[config.mk]
export PLATFORM = asap7
export DESIGN_NAME = mul_seq_ctrl
export DESIGN_NICKNAME = d
export VERILOG_FILES = /design/src/rtl/mul_seq_pkg.sv /design/src/rtl/mul_step_counter.sv /design/src/rtl/mul_seq_ctrl.sv
export SDC_FILE = /design/constraint.sdc
export NUM_CORES = 1
export LEC_CHECK = 0
export BUFFER_PORTS_ARGS = -buffer_cell BUFx2_ASAP7_75t_R
export CORE_UTILIZATION = 30
export CORNER = TC
export CTS_CLUSTER_SIZE = 8
export DETAILED_ROUTE_END_ITERATION = 16
export PLACE_DENSITY = 0.57
export RECOVER_POWER = 50
export SYNTH_ARGS = -nofsm -noshare
export SYNTH_HDL_FRONTEND = slang
export SYNTH_SLANG_ARGS = --single-unit
[constraint.sdc]
# times in ps, capacitances in fF
create_clock -name clk -period 494 [get_ports clk]
set_input_delay 74.1 -clock clk [delete_from_list [all_inputs] [get_ports clk]]
set_output_delay 74.1 -clock clk [all_outputs]
set_load 1 [all_outputs]
[src/rtl/mul_seq_pkg.sv]
// ---------------------------------------------------------------------------
// mul_seq_pkg
// Shared definitions for the iterative multiplier sequencing controller.
//   state_t           : controller state encodings (IDLE/LOAD/RUN/DONE)
//   MODE_R2 / MODE_R4 : multiplication mode constants (radix-2 / radix-4)
// ---------------------------------------------------------------------------
package mul_seq_pkg;

    typedef enum logic [1:0] {
        IDLE = 2'b00,
        LOAD = 2'b01,
        RUN  = 2'b10,
        DONE = 2'b11
    } state_t;

    localparam logic MODE_R2 = 1'b0;
    localparam logic MODE_R4 = 1'b1;

endpackage : mul_seq_pkg

[src/rtl/mul_step_counter.sv]
// ---------------------------------------------------------------------------
// mul_step_counter
// Step counter for the multiplier sequencer. Counts completed iteration
// steps and flags when the count sits one below the target, so the
// controller can leave RUN on the step that reaches the target.
//   clk       in   clock
//   reset_n   in   asynchronous active-low reset
//   inc_i     in   count one step this cycle
//   clr_i     in   synchronous clear (wins over inc_i)
//   target_i  in   number of steps for the current operation
//   count_o   out  steps completed
//   term_o    out  count_o == target_i - 1
// ---------------------------------------------------------------------------
module mul_step_counter #(
    parameter int CNT_W = 6
) (
    input  logic             clk,
    input  logic             reset_n,
    input  logic             inc_i,
    input  logic             clr_i,
    input  logic [CNT_W-1:0] target_i,
    output logic [CNT_W-1:0] count_o,
    output logic             term_o
);

    localparam logic [CNT_W-1:0] ONE = {{(CNT_W-1){1'b0}}, 1'b1};

    logic [CNT_W-1:0] count_q;
    logic [CNT_W-1:0] count_d;

    always_comb begin
        count_d = count_q;
        if (clr_i) begin
            count_d = '0;
        end else if (inc_i) begin
            count_d = count_q + ONE;
        end
    end

    always_ff @(posedge clk or negedge reset_n) begin
        if (!reset_n) begin
            count_q <= '0;
        end else begin
            count_q <= count_d;
        end
    end

    assign count_o = count_q;
    assign term_o  = (count_q == (target_i - ONE));

endmodule : mul_step_counter

[src/rtl/mul_seq_ctrl.sv]
// ---------------------------------------------------------------------------
// mul_seq_ctrl
// Sequencing controller for the iterative shift-add / Booth multiplier.
// A start in IDLE gives one LOAD cycle, then WIDTH (radix-2) or WIDTH/2
// (radix-4) step enables in RUN, then DONE is held until op_clear.
//
// Optional build macro: MUL_SEQ_EARLY_TERM_EN
//   When defined, a step taken while mplr_zero=1 finishes the operation
//   early. When undefined, mplr_zero is ignored (port kept for a fixed
//   interface).
//
// Ports:
//   clk        in   clock, rising edge
//   reset_n    in   asynchronous active-low reset
//   op_start   in   start request, sampled in IDLE only
//   op_clear   in   synchronous abort/clear, highest priority
//   mode       in   0 = radix-2, 1 = radix-4; latched on start
//   stall      in   datapath not ready; freezes RUN
//   mplr_zero  in   remaining multiplier bits are zero (early termination)
//   load       out  load operands (the LOAD cycle)
//   step_en    out  perform one iteration step
//   state      out  current state encoding (debug/status)
//   counter    out  steps completed
//   busy       out  high in LOAD or RUN
//   op_done    out  high in DONE
//   done_pulse out  one-cycle pulse on the first DONE cycle
//
// Handshake: step_en is the only step qualifier; the datapath performs a
// step on every cycle where step_en=1, and raising stall withholds step_en
// in that same cycle without losing progress.
// ---------------------------------------------------------------------------
module mul_seq_ctrl
    import mul_seq_pkg::*;
#(
    parameter int WIDTH = 32,
    parameter int CNT_W = 6
) (
    input  logic             clk,
    input  logic             reset_n,
    input  logic             op_start,
    input  logic             op_clear,
    input  logic             mode,
    input  logic             stall,
    input  logic             mplr_zero,
    output logic             load,
    output logic             step_en,
    output logic [1:0]       state,
    output logic [CNT_W-1:0] counter,
    output logic             busy,
    output logic             op_done,
    output logic             done_pulse
);

    localparam logic [CNT_W-1:0] T_R2 = CNT_W'(WIDTH);
    localparam logic [CNT_W-1:0] T_R4 = CNT_W'(WIDTH / 2);

    state_t           state_q;
    logic             mode_q;
    logic             done_pulse_q;
    logic [CNT_W-1:0] target;
    logic [CNT_W-1:0] cnt_value;
    logic             cnt_term;
    logic             cnt_clr;
    logic             finish;

    assign target = (mode_q == MODE_R4) ? T_R4 : T_R2;

    // op_clear masks the datapath strobes in the cycle it is asserted.
    assign load    = (state_q == LOAD) && !op_clear;
    assign step_en = (state_q == RUN) && !stall && !op_clear;

    // Holding the counter clear in IDLE keeps it at zero for a fresh start.
    assign cnt_clr = op_clear || (state_q == IDLE);

`ifdef MUL_SEQ_EARLY_TERM_EN
    assign finish = step_en && (cnt_term || mplr_zero);
`else
    logic unused_mplr_zero;
    assign unused_mplr_zero = mplr_zero;
    assign finish = step_en && cnt_term;
`endif

    mul_step_counter #(
        .CNT_W(CNT_W)
    ) u_step_counter (
        .clk      (clk),
        .reset_n  (reset_n),
        .inc_i    (step_en),
        .clr_i    (cnt_clr),
        .target_i (target),
        .count_o  (cnt_value),
        .term_o   (cnt_term)
    );

    always_ff @(posedge clk or negedge reset_n) begin
        if (!reset_n) begin
            state_q      <= IDLE;
            mode_q       <= MODE_R2;
            done_pulse_q <= 1'b0;
        end else begin
            done_pulse_q <= 1'b0;
            if (op_clear) begin
                state_q <= IDLE;
            end else begin
                case (state_q)
                    IDLE: begin
                        if (op_start) begin
                            state_q <= LOAD;
                            mode_q  <= mode;
                        end
                    end
                    LOAD: state_q <= RUN;
                    RUN: begin
                        if (finish) begin
                            state_q      <= DONE;
                            done_pulse_q <= 1'b1;
                        end
                    end
                    DONE:    state_q <= DONE;
                    default: state_q <= IDLE;
                endcase
            end
        end
    end

    assign state      = state_q;
    assign counter    = cnt_value;
    assign busy       = (state_q == LOAD) || (state_q == RUN);
    assign op_done    = (state_q == DONE);
    assign done_pulse = done_pulse_q;

endmodule : mul_seq_ctrl

==> run summary, run 1 <==
DR WL/cell -> 1.18 um
Seq/Total Area, Yosys -> 44.8%
NumNets Final -> 97
Routability Congestion -> 0.482
Worst Hold Class -> input pin to asynchronous set/reset pin
headroom to the max-slew limit -> 76.5%
PortBufs -> 18
WP buf/inv -> 3
Post-DP HPWL -> 122 um
Startpoint Class -> flop
slew of the pin with the lowest slew margin -> 75.2 ps
DRC -> 0
synthesized cell area -> 8.47 um^2
Syn Inst Count -> 61
FMAX -> 3.19 GHz
Final Setup Violations -> 0
clk slew on worst S/H paths -> 18 ps
cell chain of the critical path -> INVx1 -> OR4x1 -> INVx1 -> BUFx2
via count -> 621
sum of routed wire segments on M2 -> 57 um
total power -> 41.9 uW
Cell Rows -> 19
CP max stage delay -> 87 ps
WL M3 -> 65 um
Starting Density -> 31.5%
Slowest-stage cell, CP -> DFFASRHQNx1
synthesized flop and latch total -> 10
Post-CTS Hold Buffers -> 0
setup TNS -> 0 ps
clk sink count -> 10
I/O Pins -> 20
Util after Layout -> 41.6%
share of layout cells above drive strength 1 -> 35.2%
DRT Wirelength -> 149 um
Post-DRT Antenna Nets -> 0
Leak Pwr -> 7.41 nW
yosys warns -> 1
drt initial violations -> 4
Netlist cell types -> 25
Vias/cell -> 4.93
GR Overflow Total -> 0
RSZ-0062 raised after global routing -> false
cell total after placement -> 123
Final Cycle Share -> 63.4%
CP max FO -> 8
largest net degree at the start of global routing -> 11
Die W -> 7.31 um
global-route wire length before repair -> 251 um
asr flop ratio synth -> 100%
All-Layer GR Usage -> 3.91%
Die H -> 7.31 um
Crit. End Element -> output pin
CP Data Required Time -> 420 ps
TritonRoute pass-1 iters -> 2
Non-Filler Instances -> 126
kind of critical path -> flop to output pin
cts repair resizes -> 0
fin crit period -> 313 ps
vias in the first global route -> 607
synthesized area per cell -> 0.139 um^2
H-tree depth -> 1
delay-heaviest family, CP -> flip-flops
M4 routed WL -> 12 um
ANT cells -> 0
outcome -> finished, final reports clean
clock buffer count from CTS -> 3
dominant synthesized flop cell -> DFFASRHQNx1
CTS tree -> built
max_cap viols -> 0
Post-CTS Setup Bufs -> 0
clock buffer depth -> 2
Slew Limit Fails -> 0
Power Density -> 3750 nW/um^2
Area growth syn-to-layout -> 31.8%
final hold vios -> 0
Core ar. -> 26.9 um^2
Setup Skew -> 2.10 ps
critical path arrival -> 239 ps
peak supply drop -> 1.16 mV
Clk Latency, worst-skew pair -> 39 ps
CP dominant cell by count -> INVx1
DIE AREA -> 53.5 um^2
Root Driver -> BUFx2
path summary, 6_finish.rpt:
path	from	end	slack, ps	depth (start not counted)
hold reg to reg	u_step_counter.count_o[2]	u_step_counter.count_o[2]	74	2
setup / recovery	state[0]	step_en	181	4
hold / removal	reset_n	u_step_counter.count_o[1]	31	1
setup reg to reg	state[0]	state[0]	220	4
min in group clk	op_clear	u_step_counter.count_o[0]	50	2
max in group asynchronous	reset_n	mode_q	448	1
synthesized netlist by cell type (all sizes together), types with 2 or more instances:
cell type | count | area, um^2
XNOR2 | 2 | 0.321
NOR2 | 3 | 0.262
AO21 | 3 | 0.262
AND2 | 2 | 0.175
AND3 | 4 | 0.350
OR4 | 4 | 0.408
OR3 | 3 | 0.262
AOI21 | 2 | 0.233
INV | 12 | 0.569
OA21 | 3 | 0.306
DFFASRHQN | 10 | 3.79
BUF | 3 | 0.292
power breakdown:
part           leakage (nW)  internal, mW  switching, mW
sequential             1.47        0.0160        0.00202
clock                 0.205       0.00625        0.00758
combinational          5.73       0.00516        0.00490
total                  7.41        0.0274         0.0145
flip-flops by register name (all words and copies together) (netlist names):
register and count:
u_step_counter.count_o 6, done_pulse 1, mode_q 1, state 2
layout make-up:
class                   instances  area [um^2]
clock buffers                   3        0.219
fillers                       154         15.7
inverters                      12        0.525
multi-input cells              35         3.78
flip-flops and latches         10         3.79
well taps                      38         1.11
tie cells                      10        0.437
repair buffers                 18         1.31
cells in the final DEF, fill, tap and decap left out, drive strengths merged:
master	netlist	layout
BUF	3	21
AOI21	2	2
NOR2	3	3
AO31	1	1
AND5	1	1
OA21	3	3
DFFASRHQN	10	10
XOR2	1	1
NAND2	1	1
AND3	4	4
OR5	1	1
OAI21	1	1
AO21	3	3
OR3	3	3
AND4	1	1
AND2	2	2
INV	12	12
XNOR2	2	2
OR2	1	1
TIEHI	1	10
OR4	4	4
AOI211	1	1
per-stage QoR:
step	worst slack [ps]	area, um^2	hold slack (ps)
after floorplan	248	8.86	52.9
after global placement	214	11.0	75.5
after detailed placement	212	11.0	74.5
after CTS	195	11.2	30.6
after global routing	170	11.2	30.5
final	181	11.2	31.1
worst reg2reg max path: cells and delay by family, from the launching register on:
kind | cells | stage delay [ps]
buffers and inverters | 1 | 40
and+or+nand+nor | 2 | 114
AOI/OAI and AO/OA | 1 | 16
DFF | 1 | 87
kinds of logic after synthesis:
| logic type | after synthesis | synth area share (%) |
|---|---|---|
| xor+xnor | 3 | 5.68 |
| other cells | 1 | 0.516 |
| simple gates | 21 | 23.2 |
| compound gates | 11 | 15.7 |
| buf+inv | 15 | 10.2 |
| flops | 10 | 44.8 |
per-layer routing:
metal	up-vias	GRT usage (%)	part of all wire, %
M4	18	1.79	8.1
M5	0	3.16	8.7
M7	-	0	0
M6	0	0	0
M1	247	-	-
M3	30	6.66	44
M2	326	7.96	38
No activity file was read; power rests on OpenSTA's default activity.
==> inputs of run 2 (changes only) <==
--- a/config.mk
+++ b/config.mk
@@ -5,6 +5,7 @@
 export SDC_FILE = /design/constraint.sdc
 export NUM_CORES = 1
 export LEC_CHECK = 0
+export ABC_AREA = 1
 export BUFFER_PORTS_ARGS = -buffer_cell BUFx2_ASAP7_75t_R
 export CORE_UTILIZATION = 30
 export CORNER = TC
==> constraint.sdc (replaced) <==
# times in ps, capacitances in fF
create_clock -name clk -period 261 [get_ports clk]
set_input_delay 39.15 -clock clk [delete_from_list [all_inputs] [get_ports clk]]
set_output_delay 39.15 -clock clk [all_outputs]
set_load 1 [all_outputs]
==> run 2 against run 1 <==
Against the previous run:
- worst setup slack got worse by 160 ps
- largest power group is now combinational logic
- sequential power grew 130%
- highest routed layer unchanged
- total power grew to 3.2 times the previous value
==> run summary, run 2 <==
outcome -> finished, final reports clean (unchanged)
cts repair resizes -> 0 (unchanged)
Yosys top cell area share -> 38.7% (was 44.8%)
vias in the first global route -> 687 (was 607)
Slowest-stage cell, CP -> DFFASRHQNx1 (unchanged)
Final Setup Violations -> 0 (unchanged)
slew of the pin with the lowest slew margin -> 54.1 ps (was 75.2 ps)
Clk Latency, worst-skew pair -> 39 ps (about the same)
GR Overflow Total -> 0 (unchanged)
clock buffer depth -> 2 (unchanged)
I/O Pins -> 20 (unchanged)
M4 routed WL -> 15 um (was 12 um)
Adder-Cell Fraction of Synth Area -> 0% (unchanged)
Leak Pwr -> 8.36 nW (was 7.41 nW)
WL M3 -> 71 um (was 65 um)
FMAX -> 4.11 GHz
Power Density -> 10500 nW/um^2 (was 3750 nW/um^2)
CP max FO -> 4 (was 8)
final hold vios -> 0 (unchanged)
Area growth syn-to-layout -> 29.8% (was 31.8%)
RSZ-0062 raised after global routing -> false (unchanged)
most frequent cells in the layout -> BUFx2, INVx1, NOR2x1 (was BUFx2, INVx1, DFFASRHQNx1, TIEHIx1)
kind of critical path -> flop to output pin (unchanged)
Startpoint Class -> flop (unchanged)
largest family of logic cells by synthesized area -> simple AND/OR/NAND/NOR gates (unchanged)
All-Layer GR Usage -> 3.83% (was 3.91%)
ANT cells -> 0 (unchanged)
most frequent cells after synthesis -> INVx1, NOR2x1, DFFASRHQNx1, NAND2x1 (was DFFASRHQNx1, INVx1, AND3x1, OR4x1)
H-tree depth -> 1 (unchanged)
dominant synthesized flop cell -> DFFASRHQNx1 (unchanged)
Die W -> 7.71 um (was 7.31 um)
Setup Skew -> 2.02 ps (was 2.10 ps)
Vias/cell -> 4.49 (was 4.93)
clock buffer count from CTS -> 3 (unchanged)
share of layout cells above drive strength 1 -> 35.9% (was 35.2%)
max_cap viols -> 0 (unchanged)
Core ar. -> 30.6 um^2 (was 26.9 um^2)
Non-Filler Instances -> 143 (was 126)
Worst Hold Class -> input pin to asynchronous set/reset pin (unchanged)
Yosys top cell by area -> DFFASRHQNx1 (unchanged)
R2R depth -> 6 (was 4)
Cell Rows -> 20 (was 19)
synthesized flop and latch total -> 10 (unchanged)
synthesized cell area -> 9.80 um^2 (was 8.47 um^2)
Slew Limit Fails -> 0 (unchanged)
most common cell in the netlist -> INVx1
fin crit period -> 243 ps
Crit. End Element -> output pin (unchanged)
cell chain of the critical path -> INVx4 -> NAND2x2 -> INVx1 -> OR2x2 -> BUFx2 (was INVx1 -> OR4x1 -> INVx1 -> BUFx2)
minimum hold slack -> 12.0 ps (was 31.1 ps)
max reg flops -> 6 (unchanged)
Synth area leaders -> DFFASRHQNx1, NOR2x1, NOR2x2 (was DFFASRHQNx1, INVx1, OR4x1)
Seq/Total Area, Yosys -> 38.7% (was 44.8%)
setup TNS -> 0 ps (unchanged)
clk sink count -> 10 (unchanged)
asr flop ratio synth -> 100% (unchanged)
DIE AREA -> 59.5 um^2 (was 53.5 um^2)
CP Data Required Time -> 222 ps (was 420 ps)
Netlist cell types -> 19 (was 25)
Non-Filler Cell Area, Final -> 12.7 um^2 (was 11.2 um^2)
CP max stage delay -> 70 ps (was 87 ps)
synthesized area per cell -> 0.140 um^2 (was 0.139 um^2)
NumNets Final -> 112 (was 97)
TritonRoute pass-1 iters -> 2 (unchanged)
yosys warns -> 1 (unchanged)
Root Driver -> BUFx2 (unchanged)
global-route wire length before repair -> 278 um (was 251 um)
post-synthesis compound-gate area fraction -> 8.63% (was 15.7%)
DRC -> 0 (unchanged)
commonest non-fill, non-tap cell in the layout -> BUFx2 (unchanged)
Final Cycle Share -> 93.1%
cell total after placement -> 136 (was 123)
clk slew on worst S/H paths -> 18 ps (about the same)
DRT Wirelength -> 158 um (was 149 um)
critical path arrival -> 204 ps (was 239 ps)
drt initial violations -> 1 (was 4)
via count -> 642 (was 621)
headroom to the max-slew limit -> 83.1% (was 76.5%)
Starting Density -> 32.0% (was 31.5%)
CTS tree -> built (unchanged)
Post-DP HPWL -> 131 um (was 122 um)
Post-DRT Antenna Nets -> 0 (unchanged)
Util after Layout -> 41.5% (was 41.6%)
peak supply drop -> 4.38 mV (was 1.16 mV)
Fill cells -> 182 (was 154)
Die H -> 7.71 um (was 7.31 um)
largest net degree at the start of global routing -> 11 (unchanged)
PortBufs -> 18 (unchanged)
Simple-Gate Fraction of Synth Area -> 39.4% (was 23.2%)
xor/xnor share of the synthesized area -> 0% (was 5.68%)
Routability Congestion -> 0.473 (was 0.482)
sum of routed wire segments on M2 -> 61 um (was 57 um)
dpl cell area -> 12.2 um^2 (was 11.0 um^2)
Syn Inst Count -> 70 (was 61)
DR WL/cell -> 1.10 um (was 1.18 um)
run 2: path summary, 6_finish.rpt:
check                                           from                        end  slack [ps]
max reg2reg                                 state[1]                   state[0]          32
min in group clk                                mode                     mode_q          21
max                                         state[1]                       busy          18
min                                          reset_n  u_step_counter.count_o[1]          12
min reg2reg                u_step_counter.count_o[3]  u_step_counter.count_o[3]          64
max in group asynchronous                    reset_n                     mode_q         234
run 2: critical path: cells and delay by family (launching register included):
family	cells	cell delay (ps)
buffers and inverters	3	52
and+or+nand+nor	2	42
DFF	1	70
run 2: layout make-up:
type                    instances  area [um^2]  share of cell area (%)
inverters                      15        0.729                    5.73
clock buffers                   3        0.219                    1.72
flip-flops and latches         10         3.79                    29.8
tie cells                      10        0.437                    3.44
repair buffers                 23         1.78                    14.0
multi-input cells              42         4.59                    36.1
well taps                      40         1.17                    9.17
run 2: where the power goes:
part	total, mW	internal [mW]	switching [mW]
clock	0.0262	0.0118	0.0143
sequential	0.0410	0.0363	0.00478
combinational	0.0665	0.0300	0.0365
run 2: timing repair:
action / 4_1_cts / 5_1_grt
hold buffers: 1 / 0
setup buffers: 3 / 0
hold endpoints to repair: 10 / 0
endpoints found under the setup margin: 3 / 0
run 2: cell families after synthesis:
kind of cell / count (synthesis)
AOI/OAI and AO/OA: 8
other: 1
buffers and inverters: 17
and+or+nand+nor: 34
DFF: 10
run 2: routing by layer:
| layer | share of wire, % | GRT usage [%] | vias up |
|---|---|---|---|
| M7 | 0 | 0 | - |
| M1 | - | - | 263 |
| M5 | 6.3 | 2.43 | 0 |
| M3 | 45 | 6.92 | 35 |
| M2 | 39 | 7.79 | 331 |
| M6 | 0 | 0 | 0 |
| M4 | 9.5 | 1.89 | 13 |
run 2: stage by stage:
step	total power, mW	setup WS, ps
2_1_floorplan	0.102	51.1
3_3_place_gp	0.104	36.4
3_5_place_dp	0.104	34.2
4_1_cts	0.139	17.1
5_1_grt	0.141	10.1
6_report	0.134	18.0
==> inputs of run 3 (changes only) <==
==> constraint.sdc (replaced) <==
# times in ps, capacitances in fF
create_clock -name clk -period 220 [get_ports clk]
set_input_delay 33 -clock clk [delete_from_list [all_inputs] [get_ports clk]]
set_output_delay 33 -clock clk [all_outputs]
set_load 1 [all_outputs]
==> run 3 against run 2 <==
Against the previous run:
- the run now ends with negative setup slack unresolved
- clock-buffer cell count rose by 1
- clock skew rose by 0.11 ps
- global-route usage rose by 0.098 points
- first-iteration DRC count rose to 13 times the previous value
- register-to-register slack got worse by 35 ps
- die area did not move
- final area rose by 8.3%
- combinational power rose by 46%
- via count rose by 4.5%
- sequential cell count did not move
- clock power rose by 84%
- utilization rose by 3.4 points
==> run summary, run 3 (synthesis gave the netlist of run 2 again) <==
Final Cycle Share -> 104%
total power -> 194 uW (was 134 uW)
Cell Rows -> 20 (unchanged)
most frequent cells in the layout -> BUFx2, BUFx3, INVx1 (was BUFx2, INVx1, NOR2x1)
Post-DRT Antenna Nets -> 0 (unchanged)
reg2reg end -> state[0] (unchanged)
WP depth -> 4 (was 5)
Non-Filler Cell Area, Final -> 13.8 um^2 (was 12.7 um^2)
Root Driver -> BUFx2 (unchanged)
Slowest-stage cell, CP -> DFFASRHQNx1 (unchanged)
kind of critical path -> flop to output pin (unchanged)
via count -> 671 (was 642)
critical path arrival -> 197 ps (was 204 ps)
R2R depth -> 7 (was 6)
DRC -> 0 (unchanged)
Crit. End Element -> output pin (unchanged)
max reg flops -> 6 (unchanged)
commonest non-fill, non-tap cell in the layout -> BUFx2 (unchanged)
CP max stage delay -> 71 ps (was 70 ps)
Die H -> 7.71 um (unchanged)
Power Density -> 14100 nW/um^2 (was 10500 nW/um^2)
cell chain of the critical path -> BUFx3 -> BUFx6f -> AND3x1 -> BUFx3 (was INVx4 -> NAND2x2 -> INVx1 -> OR2x2 -> BUFx2)
Area growth syn-to-layout -> 40.5% (was 29.8%)
Starting Density -> 32.0% (unchanged)
WP buf/inv -> 3 (unchanged)
CP startpoint -> state[1] (unchanged)
I/O Pins -> 20 (unchanged)
reg2reg start -> state[1] (unchanged)
Post-DP HPWL -> 135 um (was 131 um)
headroom to the max-slew limit -> 85.7% (was 83.1%)
Leak Pwr -> 10.3 nW (was 8.36 nW)
fin crit period -> 230 ps
final worst slack -> -9.81 ps (was 18.0 ps)
clock buffer count from CTS -> 3 (unchanged)
FMAX -> 4.35 GHz
vias in the first global route -> 714 (was 687)
largest net degree at the start of global routing -> 11 (unchanged)
area of the multi-input gates -> 4.71 um^2 (was 4.59 um^2)
Clk Latency, worst-skew pair -> 40 ps (was 39 ps)
NumNets Final -> 119 (was 112)
clk slew on worst S/H paths -> 20 ps (was 18 ps)
H-tree depth -> 1 (unchanged)
Startpoint Class -> flop (unchanged)
peak supply drop -> 8.04 mV (was 4.38 mV)
reg2reg setup slack -> -2 ps (was 32 ps)
drt initial violations -> 13 (was 1)
Fill cells -> 184 (was 182)
Core ar. -> 30.6 um^2 (unchanged)
Worst Hold Class -> input pin to asynchronous set/reset pin (unchanged)
share of layout cells above drive strength 1 -> 42.3% (was 35.9%)
Routability Congestion -> 0.470 (was 0.473)
CP dominant cell by count -> BUFx3
Die W -> 7.71 um (unchanged)
DRT Wirelength -> 173 um (was 158 um)
Util after Layout -> 45.0% (was 41.5%)
All-Layer GR Usage -> 3.93% (was 3.83%)
RSZ-0062 raised after global routing -> true (was false)
slew of the pin with the lowest slew margin -> 45.8 ps (was 54.1 ps)
Final Setup Violations -> 4 (was 0)
TritonRoute pass-1 iters -> 2 (unchanged)
ANT cells -> 0 (unchanged)
Vias/cell -> 4.44 (was 4.49)
GR Overflow Total -> 0 (unchanged)
dpl cell area -> 12.5 um^2 (was 12.2 um^2)
final hold vios -> 0 (unchanged)
Slew Limit Fails -> 0 (unchanged)
CP Data Required Time -> 187 ps (was 222 ps)
delay-heaviest family, CP -> flip-flops (unchanged)
PortBufs -> 18 (unchanged)
global-route wire length before repair -> 293 um (was 278 um)
Worst Setup EP -> load (was busy)
DIE AREA -> 59.5 um^2 (unchanged)
clk sink count -> 10 (unchanged)
CP max FO -> 2 (was 4)
CTS tree -> built (unchanged)
max_cap viols -> 0 (unchanged)
Setup Skew -> 2.13 ps (was 2.02 ps)
clock buffer depth -> 2 (unchanged)
DR WL/cell -> 1.15 um (was 1.10 um)
outcome -> complete, but fails checks (was finished, final reports clean)
register cell area after layout -> 3.79 um^2 (unchanged)
failing checks -> negative setup slack
run 3: layer usage:
layer	global-route usage, %	up-vias	wire [um]
M7	0	-	0
M6	0	0	0
M5	2.07	0	9
M4	1.75	13	15
M3	7.51	28	81
M2	8.05	352	66
M1	-	278	-
run 3: layout make-up:
type / count / share of cell area, %
sequential: 10 / 27.5
tie: 10 / 3.18
timing repair buffer: 30 / 18.3
inverter: 15 / 5.40
clock buffer: 4 / 2.86
multi-input combinational: 42 / 34.2
tap: 40 / 8.47
run 3: worst min-delay path by stage:
stage | from | end | slack, ps | depth (start not counted)
2_1_floorplan | reset_n | done_pulse | 12 | 0
3_3_place_gp | reset_n | u_step_counter.count_o[1] | 36 | 1
3_5_place_dp | reset_n | u_step_counter.count_o[1] | 37 | 1
4_1_cts | reset_n | u_step_counter.count_o[1] | 4 | 2
5_1_grt | reset_n | state[0] | 4 | 2
6_report | reset_n | u_step_counter.count_o[4] | 4 | 2
run 3: repair_timing:
action                                 4_1_cts  5_1_grt
pin swaps                                    3        2
resized for setup                            7        1
hold buffers                                 1        0
setup buffers                                5        2
endpoints found under the hold margin       10        0
setup endpoints to repair                    3        6
run 3: through the flow:
step	TNS, ps	std cells	setup slack (ps)	hold WS (ps)
6_report	-20.2	151	-9.81	3.92
3_5_place_dp	0	139	11.4	36.6
4_1_cts	-25.3	149	-10.1	3.96
5_1_grt	-47.8	151	-15.1	3.85
3_3_place_gp	0	139	13.0	36.4
2_1_floorplan	0	79	10.1	11.8
run 3: power breakdown:
part	internal (mW)	switching, mW
sequential	0.0429	0.00557
combinational	0.0487	0.0484
clock	0.0290	0.0191
